`src/rtl/mic_ifu_pkg.sv`:
```
// Shared types, default sizes and byte-extension helpers for the MIC instruction fetch unit.
package mic_ifu_pkg;

    typedef enum logic [1:0] {
        IFU_IDLE,
        IFU_RUN,
        IFU_REDIR
    } ifu_state_t;

    localparam int DEF_QDEPTH = 4;
    localparam int DEF_PC_W   = 32;

    function automatic logic [31:0] sext8(input logic [7:0] b);
        return {{24{b[7]}}, b};
    endfunction

    function automatic logic [31:0] zext8(input logic [7:0] b);
        return {24'h000000, b};
    endfunction

endpackage

```
`src/rtl/ifu_byte_queue.sv`:
```
// Circular byte FIFO for the fetch unit: one push and zero to two pops per cycle,
// synchronous flush, combinational head and head+1 read ports (zero when not present).
module ifu_byte_queue
    import mic_ifu_pkg::*;
#(
    parameter int  DEPTH = DEF_QDEPTH,
    localparam int AW    = $clog2(DEPTH),
    localparam int CW    = AW + 1
) (
    input  logic          clk_ifu,
    input  logic          reset_ifu_n,
    input  logic          flush,
    input  logic          push,
    input  logic [7:0]    push_data,
    input  logic [1:0]    pop_cnt,
    output logic [CW-1:0] count,
    output logic [7:0]    head_data,
    output logic [7:0]    next_data
);

    logic [7:0]    storage [DEPTH];
    logic [AW-1:0] wr_ptr;
    logic [AW-1:0] rd_ptr;
    logic [AW-1:0] rd_ptr_plus1;

    assign rd_ptr_plus1 = rd_ptr + AW'(1);

    // NOTE: sequential state is written with non-blocking assignments only, so every
    // register samples the pre-edge values of its neighbours regardless of process order.
    always_ff @(posedge clk_ifu) begin
        if (!reset_ifu_n || flush) begin
            wr_ptr <= '0;
            rd_ptr <= '0;
            count  <= '0;
        end else begin
            if (push) begin
                wr_ptr <= wr_ptr + AW'(1);
            end
            rd_ptr <= rd_ptr + AW'(pop_cnt);
            count  <= count + CW'(push) - CW'(pop_cnt);
        end
    end

    // NOTE: the byte storage has no reset; count gates every read, so stale contents
    // are never visible and the array can map onto plain registers or LUT RAM.
    always_ff @(posedge clk_ifu) begin
        if (push && !flush) begin
            storage[wr_ptr] <= push_data;
        end
    end

    assign head_data = (count != '0)       ? storage[rd_ptr]       : 8'h00;
    assign next_data = (count >= CW'(2))   ? storage[rd_ptr_plus1] : 8'h00;

endmodule

```
`src/rtl/mic_fetch_unit.sv`:
```
// MIC instruction fetch unit: issues byte fetches, buffers returned bytes in a prefetch
// queue, presents MBR/MBRU/2-byte operand to the microsequencer and handles redirects.
module mic_fetch_unit
    import mic_ifu_pkg::*;
#(
    parameter int              QDEPTH   = DEF_QDEPTH,
    parameter int              PC_W     = DEF_PC_W,
    parameter logic [PC_W-1:0] RESET_PC = '0
) (
    input  logic            clk_ifu,
    input  logic            reset_ifu_n,
    input  logic            ifu_en,
    output logic [PC_W-1:0] PC_M,
    output logic            Fetch,
    input  logic [7:0]      out_MBR,
    input  logic            take1,
    input  logic            take2,
    input  logic            pc_load,
    input  logic [PC_W-1:0] pc_new,
    output logic [31:0]     mbr_s,
    output logic [31:0]     mbru,
    output logic [15:0]     mbr2,
    output logic            mbr1_valid,
    output logic            mbr2_valid,
    output logic [PC_W-1:0] pc_head,
    output logic            underflow_err
);

    localparam int CW = $clog2(QDEPTH) + 1;

    ifu_state_t      state;
    ifu_state_t      state_next;
    logic [PC_W-1:0] fetch_pc;
    logic            inflight;
    logic            issue;
    logic            push;
    logic            underflow_set;
    logic [1:0]      pop_cnt;
    logic [CW-1:0]   count;
    logic [CW-1:0]   occupancy;
    logic [7:0]      head_byte;
    logic [7:0]      next_byte;

    // Bytes already queued plus the one on its way back; never exceeds QDEPTH.
    assign occupancy  = count + CW'(inflight);
    assign mbr1_valid = (count != '0);
    assign mbr2_valid = (count >= CW'(2));

    // NOTE: every signal driven here gets a default first, so no path can leave it
    // unassigned and infer a latch.
    always_comb begin
        state_next = state;
        issue      = 1'b0;
        unique case (state)
            IFU_IDLE: begin
                if (!pc_load && ifu_en) begin
                    state_next = IFU_RUN;
                end
            end
            IFU_RUN: begin
                if (pc_load) begin
                    state_next = IFU_REDIR;
                end else if (!ifu_en && !inflight) begin
                    state_next = IFU_IDLE;
                end else begin
                    issue = ifu_en && (occupancy < CW'(QDEPTH));
                end
            end
            IFU_REDIR: begin
                state_next = pc_load ? IFU_REDIR : IFU_RUN;
            end
            default: begin
                state_next = IFU_IDLE;
            end
        endcase
    end

    // Consume handshake; a redirect cycle ignores takes entirely.
    always_comb begin
        pop_cnt       = 2'd0;
        underflow_set = 1'b0;
        if (!pc_load) begin
            if (take2) begin
                if (mbr2_valid) pop_cnt = 2'd2;
                else            underflow_set = 1'b1;
            end else if (take1) begin
                if (mbr1_valid) pop_cnt = 2'd1;
                else            underflow_set = 1'b1;
            end
        end
    end

    // A byte returning in a redirect cycle belongs to the old stream and is dropped.
    assign push = inflight && !pc_load;

    always_ff @(posedge clk_ifu) begin
        if (!reset_ifu_n) begin
            state         <= IFU_IDLE;
            fetch_pc      <= RESET_PC;
            pc_head       <= RESET_PC;
            inflight      <= 1'b0;
            underflow_err <= 1'b0;
        end else begin
            state <= state_next;
            if (pc_load) begin
                fetch_pc <= pc_new;
                pc_head  <= pc_new;
                inflight <= 1'b0;
            end else begin
                if (issue) begin
                    fetch_pc <= fetch_pc + PC_W'(1);
                end
                inflight <= issue;
                pc_head  <= pc_head + PC_W'(pop_cnt);
            end
            if (underflow_set) begin
                underflow_err <= 1'b1;
            end
        end
    end

    ifu_byte_queue #(
        .DEPTH(QDEPTH)
    ) u_queue (
        .clk_ifu    (clk_ifu),
        .reset_ifu_n(reset_ifu_n),
        .flush      (pc_load),
        .push       (push),
        .push_data  (out_MBR),
        .pop_cnt    (pop_cnt),
        .count      (count),
        .head_data  (head_byte),
        .next_data  (next_byte)
    );

    assign PC_M  = fetch_pc;
    assign Fetch = issue;
    assign mbr_s = sext8(head_byte);
    assign mbru  = zext8(head_byte);
    assign mbr2  = {head_byte, next_byte};

endmodule

```
`config.mk`:
```
export PLATFORM = ihp-sg13g2
export DESIGN_NAME = mic_fetch_unit
export DESIGN_NICKNAME = d
export VERILOG_FILES = /design/src/rtl/mic_ifu_pkg.sv /design/src/rtl/ifu_byte_queue.sv /design/src/rtl/mic_fetch_unit.sv
export SDC_FILE = /design/constraint.sdc
export NUM_CORES = 1
export LEC_CHECK = 0
export ABC_AREA = 1
export BUFFER_PORTS_ARGS = -buffer_cell sg13g2_buf_2
export CAP_MARGIN = 20
export CORE_ASPECT_RATIO = 1.75
export CORE_UTILIZATION = 23
export DETAILED_ROUTE_END_ITERATION = 6
export GPL_ROUTABILITY_DRIVEN = 0
export GPL_TIMING_DRIVEN = 0
export PLACE_DENSITY = 0.47
export SETUP_SLACK_MARGIN = 0.1
export SYNTH_ARGS = -nofsm -noshare
export SYNTH_HDL_FRONTEND = slang
export SYNTH_SLANG_ARGS = --single-unit
export TNS_END_PERCENT = 1
```
`constraint.sdc`:
```
create_clock -name clk_ifu -period 3.2 [get_ports clk_ifu]
set_clock_uncertainty 0.1 [all_clocks]
set_input_delay 0.96 -clock clk_ifu [delete_from_list [all_inputs] [get_ports clk_ifu]]
set_output_delay 0.96 -clock clk_ifu [all_outputs]
set_load 0.1 [all_outputs]
```
== Yosys cells after proc, flatten, opt, wreduce, memory -nomap -nowiden ==
Memories as Yosys holds them, arrays and structs flattened. A register that Yosys moved wholly into a read port is not among the register bits.
Cells that the tools add are included.
Word-level totals
  register bits: 75
  bits in latches: 0
  memory bits (writable): 32
  bits in read-only memories: 0
  input port bits: 46
  logic and storage cells: 65
  memories: 1
Operators by class
  add/sub/neg operators: 8
  multiply operators: 0
  div/mod/pow operators: 0
  $lt $le $gt $ge: 2
  eq/ne operators: 4
  shift-type cells: 0
  muxes and demuxes: 26
  bitwise gates (word level): 1
  reductions and logical operators: 15
Memory list
  u_queue.storage: words 4, bits a word 8, read ports 2, clocked after memory_dff 1, write ports 1, RTL line ifu_byte_queue.sv:21  | logic [7:0] storage [DEPTH];
Operators with widths (number)
  $mux 32: 3
  $add 32x1->32 const B: 1
  $add 32x2->32: 1
  $mux 2: 8
  $mux 8: 2
  $mux 1: 12
  $add 3x1->3: 2
  $pmux 2 s3: 1
  $logic_and 1x1->1: 5
  $add 2x1->2 const B: 2
  $logic_not 1->1: 4
  $ge 3x2->1 const B: 1
  $lt 3x3->1 const B: 1
  $ne 3x3->1 const B: 1
  $reduce_bool 3->1: 1
  $sub 3x2->3: 1
  $add 2x2->2: 1
  $eq 2x1->1 const B: 1
  $eq 2x2->1 const B: 1
  $logic_not 2->1: 1
  $ne 2x2->1 const B: 1
  $reduce_and 2->1: 1
  $reduce_bool 2->1: 1
  $reduce_or 2->1: 1
  other kinds (2): 2

== Longest topological paths before layout ==
Gate-level depths: netlist (run 1).
  depth after elaboration: 8
  mapped depth: 21
  gate-level depth less buffers: 20

== By module ==
Synthesis (run 1) repeated with hierarchy kept, for this count alone.
Unflattened totals
  cell total of the unflattened synthesis: 796
  area total of the unflattened synthesis: 11351.8 sq um
Modules (own cells, without submodules)
  mic_fetch_unit: times used 1, cells each 538, area each 7381.8 sq um, seq. area each 3331.2 sq um
  ifu_byte_queue: times used 1, cells each 258, area each 3969.9 sq um, seq. area each 1910.6 sq um

== Least setup slack after synthesis (run 1) ==
OpenSTA, ideal clock, no wires.
  path type: flip-flop to output port
  from: register, netlist name u_queue.rd_ptr[1]
  to: output mbr_s[10]
  data arrival time: 2.769 ns
  data required time: 2.140 ns
  path slack: -0.629 ns
  cell stages (with the launch flop): 8
  cells stage by stage: dfrbpq_1 > buf_1 > inv_1 > buf_1 > nand2b_1 > o21ai_1 > a221oi_1 > buf_1
RTL lines
  end: declaration: RTL line mic_fetch_unit.sv:20  | output logic [31:0] mbr_s,

== Final worst setup path (run 1) ==
  from: input take2
  to: register u_queue.count[2]
Between the ends
  cells in the longest elaborated chain, start to end: 3
RTL lines
  start: declaration: RTL line mic_fetch_unit.sv:17  | input logic take2,
  $mux 2: RTL line mic_fetch_unit.sv:83  | if (take2) begin
  $mux 2: RTL line mic_fetch_unit.sv:82  | if (!pc_load) begin
  $sub 3x2->3: RTL line ifu_byte_queue.sv:40  | count <= count + CW'(push) - CW'(pop_cnt);
  end signal: assignment: RTL line ifu_byte_queue.sv:40
  end: declaration: RTL line ifu_byte_queue.sv:16  | output logic [CW-1:0] count,
Every way passes these cells.
A chain may end at the register's enable or synchronous reset.

==> results of run 1 <==
-- critical path, delay by kind of cell --
family	cells	cell delay [ns]
buffers and inverters	32	2.12
AOI/OAI and AO/OA	4	0.29
and+or+nand+nor	3	0.23
-- cells in the final DEF (no fill, tap or decap), types with 2 or more instances in the layout --
| cell type | instances |
|---|---|
| inv_8 | 2 |
| nor2b_1 | 4 |
| nor3_1 | 5 |
| and2_1 | 3 |
| nor2_2 | 4 |
| a21oi_1 | 41 |
| buf_8 | 4 |
| dfrbpq_1 | 106 |
| tielo | 24 |
| nand2_2 | 9 |
| a21oi_2 | 3 |
| inv_1 | 75 |
| nor3_2 | 14 |
| nor2_1 | 34 |
| buf_16 | 20 |
| tiehi | 107 |
| buf_4 | 19 |
| nand4_1 | 11 |
| xor2_1 | 7 |
| xnor2_1 | 23 |
| nor2b_2 | 2 |
| buf_2 | 207 |
| inv_2 | 7 |
| nand2b_1 | 18 |
| a221oi_1 | 10 |
| nand3_1 | 52 |
| nand2_1 | 134 |
| buf_1 | 181 |
| o21ai_1 | 99 |
| a22oi_1 | 24 |
-- where the power goes --
part	switching, W	internal, W
sequential	0.0000397	0.00190
clock	0.000442	0.000807
combinational	0.000353	0.000108
total	0.000835	0.00281
-- metal layers --
| metal | track usage | vias up | share of wire |
|---|---|---|---|
| Metal2 | 0.197 | 2988 | 0.58 |
| Metal5 | 0 | - | 0.000086 |
| Metal1 | - | 3443 | - |
| Metal3 | 0.0974 | 174 | 0.39 |
| Metal4 | 0.000722 | 2 | 0.036 |
-- how the worst max path moves through the flow --
stage                                       startpoint                           to  depth (start not counted)
after global placement                         pc_load       pc_head[30]$_SDFF_PN0_                         18
final                                            take2  u_queue.count[2]$_SDFF_PP0_                         39
after floorplan           u_queue.rd_ptr[1]$_SDFF_PP0_                    mbr_s[10]                          7
after detailed placement                       pc_load       pc_head[30]$_SDFF_PN0_                         18
after global routing                             take1  u_queue.count[2]$_SDFF_PP0_                         40
after CTS                                        take1       pc_head[29]$_SDFF_PN0_                         22
-- final cells by class --
cell class | instances | area share
Timing Repair Buffer | 306 | 0.172
Inverter | 80 | 0.0302
Clock buffer | 27 | 0.0533
Tie cell | 131 | 0.0600
Clock inverter | 5 | 0.00172
Sequential cell | 107 | 0.331
Multi-Input combinational cell | 500 | 0.295
Buffer | 98 | 0.0571
-- sequential cells by signal (all words and copies together) (netlist names) --
signal and count:
PC_M 32, u_queue.storage 32, underflow_err 1, pc_head 32
state 2, u_queue.rd_ptr 2, inflight 1, u_queue.wr_ptr 2
u_queue.count 3
-- kinds of logic after synthesis --
group                     after synthesis  synth area share
AOI/OAI and AO/OA                     178             0.156
buffers and inverters                 178             0.107
and+or+nand+nor                       292             0.223
DFF                                   107             0.473
other                                   2           0.00131
xor gates and xnor gates               30            0.0393
-- stage by stage --
stage,utilization,total power [W],setup TNS [ns]
6_report,0.333,0.00365,-1.42
5_1_grt,0.333,0.00377,-4.85
4_1_cts,0.330,0.00367,-0.849
3_5_place_dp,0.293,0.00240,-13.69
3_3_place_gp,0.287,0.00239,-13.53
2_1_floorplan,-,0.00228,-13.21
-- repair_timing --
action | CTS | global route
setup endpoints to repair | 37 | 54
setup buffers | 98 | 6
pin swaps | 17 | 19
resized for setup | 27 | 34
==> flow_metrics.py, run 1 <==
metrics = {
    "run_status": {
        "outcome": "complete, but fails checks",
        "violations": "max-fanout violations, negative setup slack",
    },
    "placed_design": {
        "hpwl_um": 27600,
        "place_area_mm2": 0.0139,
        "dp.cells": 1118,
        "pre_cts_ws_ns": -1.11,
        "io_buffers": 167,
    },
    "sta": {
        "setup_ws_ns": -0.387,
        "period_needed_ns": 3.59,
        "worstMarginPinSlew_ns": 0.391,
        "setup_viol": 9,
        "grt_setup_unrepaired": "true",
        "fmax_mhz": 279,
        "drv_fanout": 1,
        "max-slew-margin-rel": 0.844,
        "fin_hold_ws_ns": 0.190,
        "fin_crit_sh": 1.12,
        "hold_viol_final": 0,
        "slew_violations": 0,
    },
    "grt": {
        "grt_usage": 0.0716,
        "grt_pass1_wl_um": 50400,
        "globalRouteOverflowTotal": 0,
        "grt_pass1_vias": 6465,
        "grt_max_degree": 17,
        "antenna_found_initial": 0,
    },
    "clock_network": {
        "cts-buffers-inserted": 17,
        "clock_sinks": 107,
        "cts_tree": "built",
        "clkTransAtPathRegs_ns": 0.03,
        "clk_latency_ns": 0.23,
        "htree_levels": 4,
        "clock_path_buffers": 2,
        "cts_hold_buf": 0,
        "root_buffer": "buf_16",
    },
    "pwr": {
        "p_per_area_mw_per_mm2": 230,
        "ir_worst_vdd_uv": 6920,
        "p_leak_nw": 2060,
    },
    "cells_and_area": {
        "seq_area_mm2": 0.00524,
        "drive_gt1_frac": 0.234,
        "design_area_mm2": 0.0158,
        "areaGrowthSynthToFinish_pct": 43.1,
        "multiInputGateArea_mm2": 0.00467,
        "nNetsFinal": 1287,
        "final_cells": 1254,
        "fillers": 3195,
        "diodes": 0,
    },
    "synth": {
        "netlist_area_mm2": 0.0111,
        "yosys_most_used_dff": "dfrbpq_1",
        "synth_area_leaders": "dfrbpq_1, nand2_1, o21ai_1",
        "syn_inst": 787,
        "synth_top_area_cell": "dfrbpq_1",
        "seq_area_frac_synth": 0.473,
        "synth_most_common_cell": "nand2_1",
        "ys_types": 29,
        "synth.top_cells.by_count": "nand2_1, dfrbpq_1, o21ai_1",
        "ys_seq_elements": 107,
        "yosysTopAreaCellShare": 0.473,
        "syn_avg_cell_area_um2": 14.1,
        "ys.warnings.count": 1,
    },
    "floorplanning": {
        "core_area_mm2": 0.0476,
        "start_util": 0.233,
        "die_area_mm2": 0.0653,
        "row_count": 76,
        "dieHeight_um": 325,
        "top_level_ports": 194,
        "nWellTaps": 0,
        "die_w_um": 201,
    },
    "routing": {
        "via_per_inst": 5.27,
        "dr_wl_metal3_um": 13500,
        "ant_nets": 0,
        "wl_metal4_um": 1260,
        "wl_per_cell_um": 27.9,
        "drc_errors": 0,
        "via_count": 6607,
        "first_iter_violations": 452,
        "wl_metal2_um": 20300,
        "firstDrtPassIters": 5,
        "wirelength_um": 35000,
    },
    "worst_setup_path": {
        "cp.arrival_ns": 3.59,
        "cp_slowest_stage_delay_ns": 0.13,
        "path_class": "input pin to register",
        "rrSetupSlack_ns": -0.02,
        "crit_path_frequent_cell": "buf_1",
        "start_kind": "input pin",
        "slowest_stage": "nor3_2",
        "worst-r2r-cell-count": 39,
        "worst-path-max-fanout": 3,
        "r2r_start": "u_queue.count[1]$_SDFF_PP0_",
        "end_kind": "register",
        "reg2reg_to": "u_queue.count[2]$_SDFF_PP0_",
        "crit_required_ns": 3.20,
    },
    "flow_run": {
        "cap_violations": 0,
    },
    "worst_hold_path": {
        "whs_path_depth": 2,
        "min_to": "u_queue.storage[1][1]$_DFFE_PP_",
        "min_from": "u_queue.storage[1][1]$_DFFE_PP_",
        "hold_path.class": "register to register",
    },
}
Note: power is estimated with default switching activity, not from simulation.
==> run 2: changes to the inputs <==
--- a/config.mk
+++ b/config.mk
@@ -13,9 +13,10 @@
 export DETAILED_ROUTE_END_ITERATION = 6
 export GPL_ROUTABILITY_DRIVEN = 0
 export GPL_TIMING_DRIVEN = 0
-export PLACE_DENSITY = 0.47
+export PLACE_DENSITY = 0.46
 export SETUP_SLACK_MARGIN = 0.1
 export SYNTH_ARGS = -nofsm -noshare
 export SYNTH_HDL_FRONTEND = slang
+export SYNTH_HIERARCHICAL = 1
 export SYNTH_SLANG_ARGS = --single-unit
 export TNS_END_PERCENT = 1
==> flow_metrics.py, run 2 <==
metrics = {
    "floorplanning": {
        "top_level_ports": 194,
        "die_w_um": 203,
        "nWellTaps": 0,
        "core_area_mm2": 0.0488,
        "start_util": 0.233,
        "die_area_mm2": 0.0667,
        "row_count": 77,
        "dieHeight_um": 329,
    },
    "routing": {
        "via_per_inst": 5.36,
        "firstDrtPassIters": 4,
        "wl_per_cell_um": 28.6,
        "wirelength_um": 35200,
        "ant_nets": 0,
        "via_count": 6588,
        "first_iter_violations": 340,
        "drc_errors": 0,
    },
    "sta": {
        "max-slew-margin-rel": 0.785,
        "fin_crit_sh": 1.22,
        "setup_ws_ns": -0.701,
        "grt_setup_unrepaired": "true",
        "worstMarginPinSlew_ns": 0.538,
        "hold_viol_final": 0,
        "period_needed_ns": 3.90,
        "drv_fanout": 1,
        "setup_tns_ns": -4.24,
        "setup_viol": 18,
        "slew_violations": 0,
        "fmax_mhz": 256,
    },
    "clock_network": {
        "cts_tree": "built",
        "clock_path_buffers": 2,
        "cts_hold_buf": 0,
        "clk_latency_ns": 0.23,
        "cts-buffers-inserted": 17,
        "root_buffer": "buf_16",
        "clock_sinks": 107,
        "htree_levels": 4,
        "clkTransAtPathRegs_ns": 0.03,
    },
    "cells_and_area": {
        "diodes": 0,
        "final_cell_mix": "buf_2, buf_1, nand2_1",
        "fillers": 3341,
        "layout_commonest_cell": "buf_2",
        "areaGrowthSynthToFinish_pct": 38.4,
        "fin_util": 0.322,
        "drive_gt1_frac": 0.213,
        "nNetsFinal": 1272,
    },
    "placed_design": {
        "io_buffers": 169,
        "pre_cts_ws_ns": -1.36,
        "hpwl_um": 27900,
    },
    "grt": {
        "grt_usage": 0.0700,
        "grt_pass1_vias": 6604,
        "grt_pass1_wl_um": 50100,
        "grt_use_metal3": 0.0951,
        "grt_max_degree": 17,
        "use_metal4": 0.00650,
        "globalRouteOverflowTotal": 0,
        "busiest_layer": "Metal2",
        "antenna_found_initial": 0,
        "globalRoutemetal2Util": 0.191,
    },
    "worst_setup_path": {
        "cp_slowest_stage_delay_ns": 0.11,
        "slowest_stage": "nor3_2",
        "path_class": "input pin to register",
        "cp-startpoint": "pc_load",
        "critPathBufInv": 38,
        "crit_required_ns": 3.20,
        "worst-path-max-fanout": 3,
        "r2r_start": "u_queue/count[1]$_SDFF_PP0_",
        "cp_top_family": "buffers and inverters",
        "crit_path_frequent_cell": "buf_1",
        "cp.arrival_ns": 3.90,
        "end_kind": "register",
        "start_kind": "input pin",
    },
    "synth": {
        "yosysTopAreaCellShare": 0.462,
        "synth_area_leaders": "dfrbpq_1, nand2_1, o21ai_1",
        "synth_top_area_cell": "dfrbpq_1",
        "ys.warnings.count": 4,
        "syn_inst": 796,
        "syn_avg_cell_area_um2": 14.3,
        "yosys_most_used_dff": "dfrbpq_1",
        "synth_most_common_cell": "nand2_1",
        "ys_types": 33,
        "seq_area_frac_synth": 0.462,
        "synth.top_cells.by_count": "nand2_1, dfrbpq_1, o21ai_1",
        "ys_seq_elements": 107,
        "netlist_area_mm2": 0.0114,
    },
    "pwr": {
        "p_per_area_mw_per_mm2": 229,
        "ir_worst_vdd_uv": 8120,
        "p_leak_nw": 2130,
        "power_w": 0.00360,
    },
    "run_status": {
        "violations": "max-fanout violations, negative setup slack",
        "outcome": "complete, but fails checks",
    },
    "worst_hold_path": {
        "hold_path.class": "register to register",
        "min_from": "u_queue/storage[1][7]$_DFFE_PP_",
    },
    "flow_run": {
        "cap_violations": 0,
    },
}
==> run 2: worst register-to-register path, delay by kind of cell (launching register included) <==
family                 cells  stage delay, ns
AO/OA/AOI/OAI              1            0.06
XOR/XNOR                   1            0.10
buffers and inverters     36            2.46
flip-flops                 1            0.24
AND/OR/NAND/NOR            3            0.30
==> run 2: cells by family (layout without fill, tap and decap cells) <==
family / after synthesis / in the layout / synth area share
and+or+nand+nor: 303 / 303 / 0.229
AOI/OAI and AO/OA: 184 / 184 / 0.160
buffers and inverters: 171 / 476 / 0.112
DFF: 107 / 107 / 0.462
xor gates and xnor gates: 28 / 28 / 0.0358
other: 3 / 131 / 0.00192
==> run 2: worst paths after layout <==
kind	endpoint	slack, ns	cells after the start
worst max-delay path	pc_head[0]$_SDFF_PN0_	-0.70	42
worst min-delay path	u_queue/storage[1][7]$_DFFE_PP_	0.19	2
worst max register to register	pc_head[0]$_SDFF_PN0_	-0.21	41
worst min register to register	u_queue/storage[1][7]$_DFFE_PP_	0.19	2
==> run 2: metrics by stage <==
stage,hold WS (ns),area [µm²],instances
final,0.190,15700,1229
after global routing,0.205,15700,1229
after CTS,0.194,15600,1228
after detailed placement,0.185,14000,1124
after global placement,0.182,13800,1093
after floorplan,0.168,12300,924
==> run 2: final cells by class <==
class | count | area [µm²] | area share
flip-flops and latches | 107 | 5240 | 0.334
multi-input cells | 515 | 4880 | 0.311
repair buffers | 283 | 2570 | 0.163
tie cells | 131 | 951 | 0.0605
plain buffers | 92 | 816 | 0.0520
clock buffers | 17 | 771 | 0.0491
inverters | 79 | 455 | 0.0290
clock inverters | 5 | 27.2 | 0.00173
==> run 2: what timing repair did <==
| item | in CTS | in global routing |
|---|---|---|
| resized for setup | 15 | 26 |
| gates cloned | 0 | 0 |
| pin swaps | 16 | 14 |
| setup endpoints to repair | 31 | 42 |
| setup buffers | 82 | 1 |
==> run 2: power breakdown <==
part / switching (W) / internal, W
Clock: 0.000418 / 0.000772
Combinational: 0.000361 / 0.000106
Sequential: 0.0000425 / 0.00190
Total: 0.000821 / 0.00278
==> run 2: layer usage <==
layer | part of all wire | routed length [µm] | up-vias
Metal1 | - | - | 3435
Metal3 | 0.39 | 13700 | 167
Metal5 | 0.00091 | 32 | -
Metal2 | 0.56 | 19600 | 2979
Metal4 | 0.053 | 1870 | 7
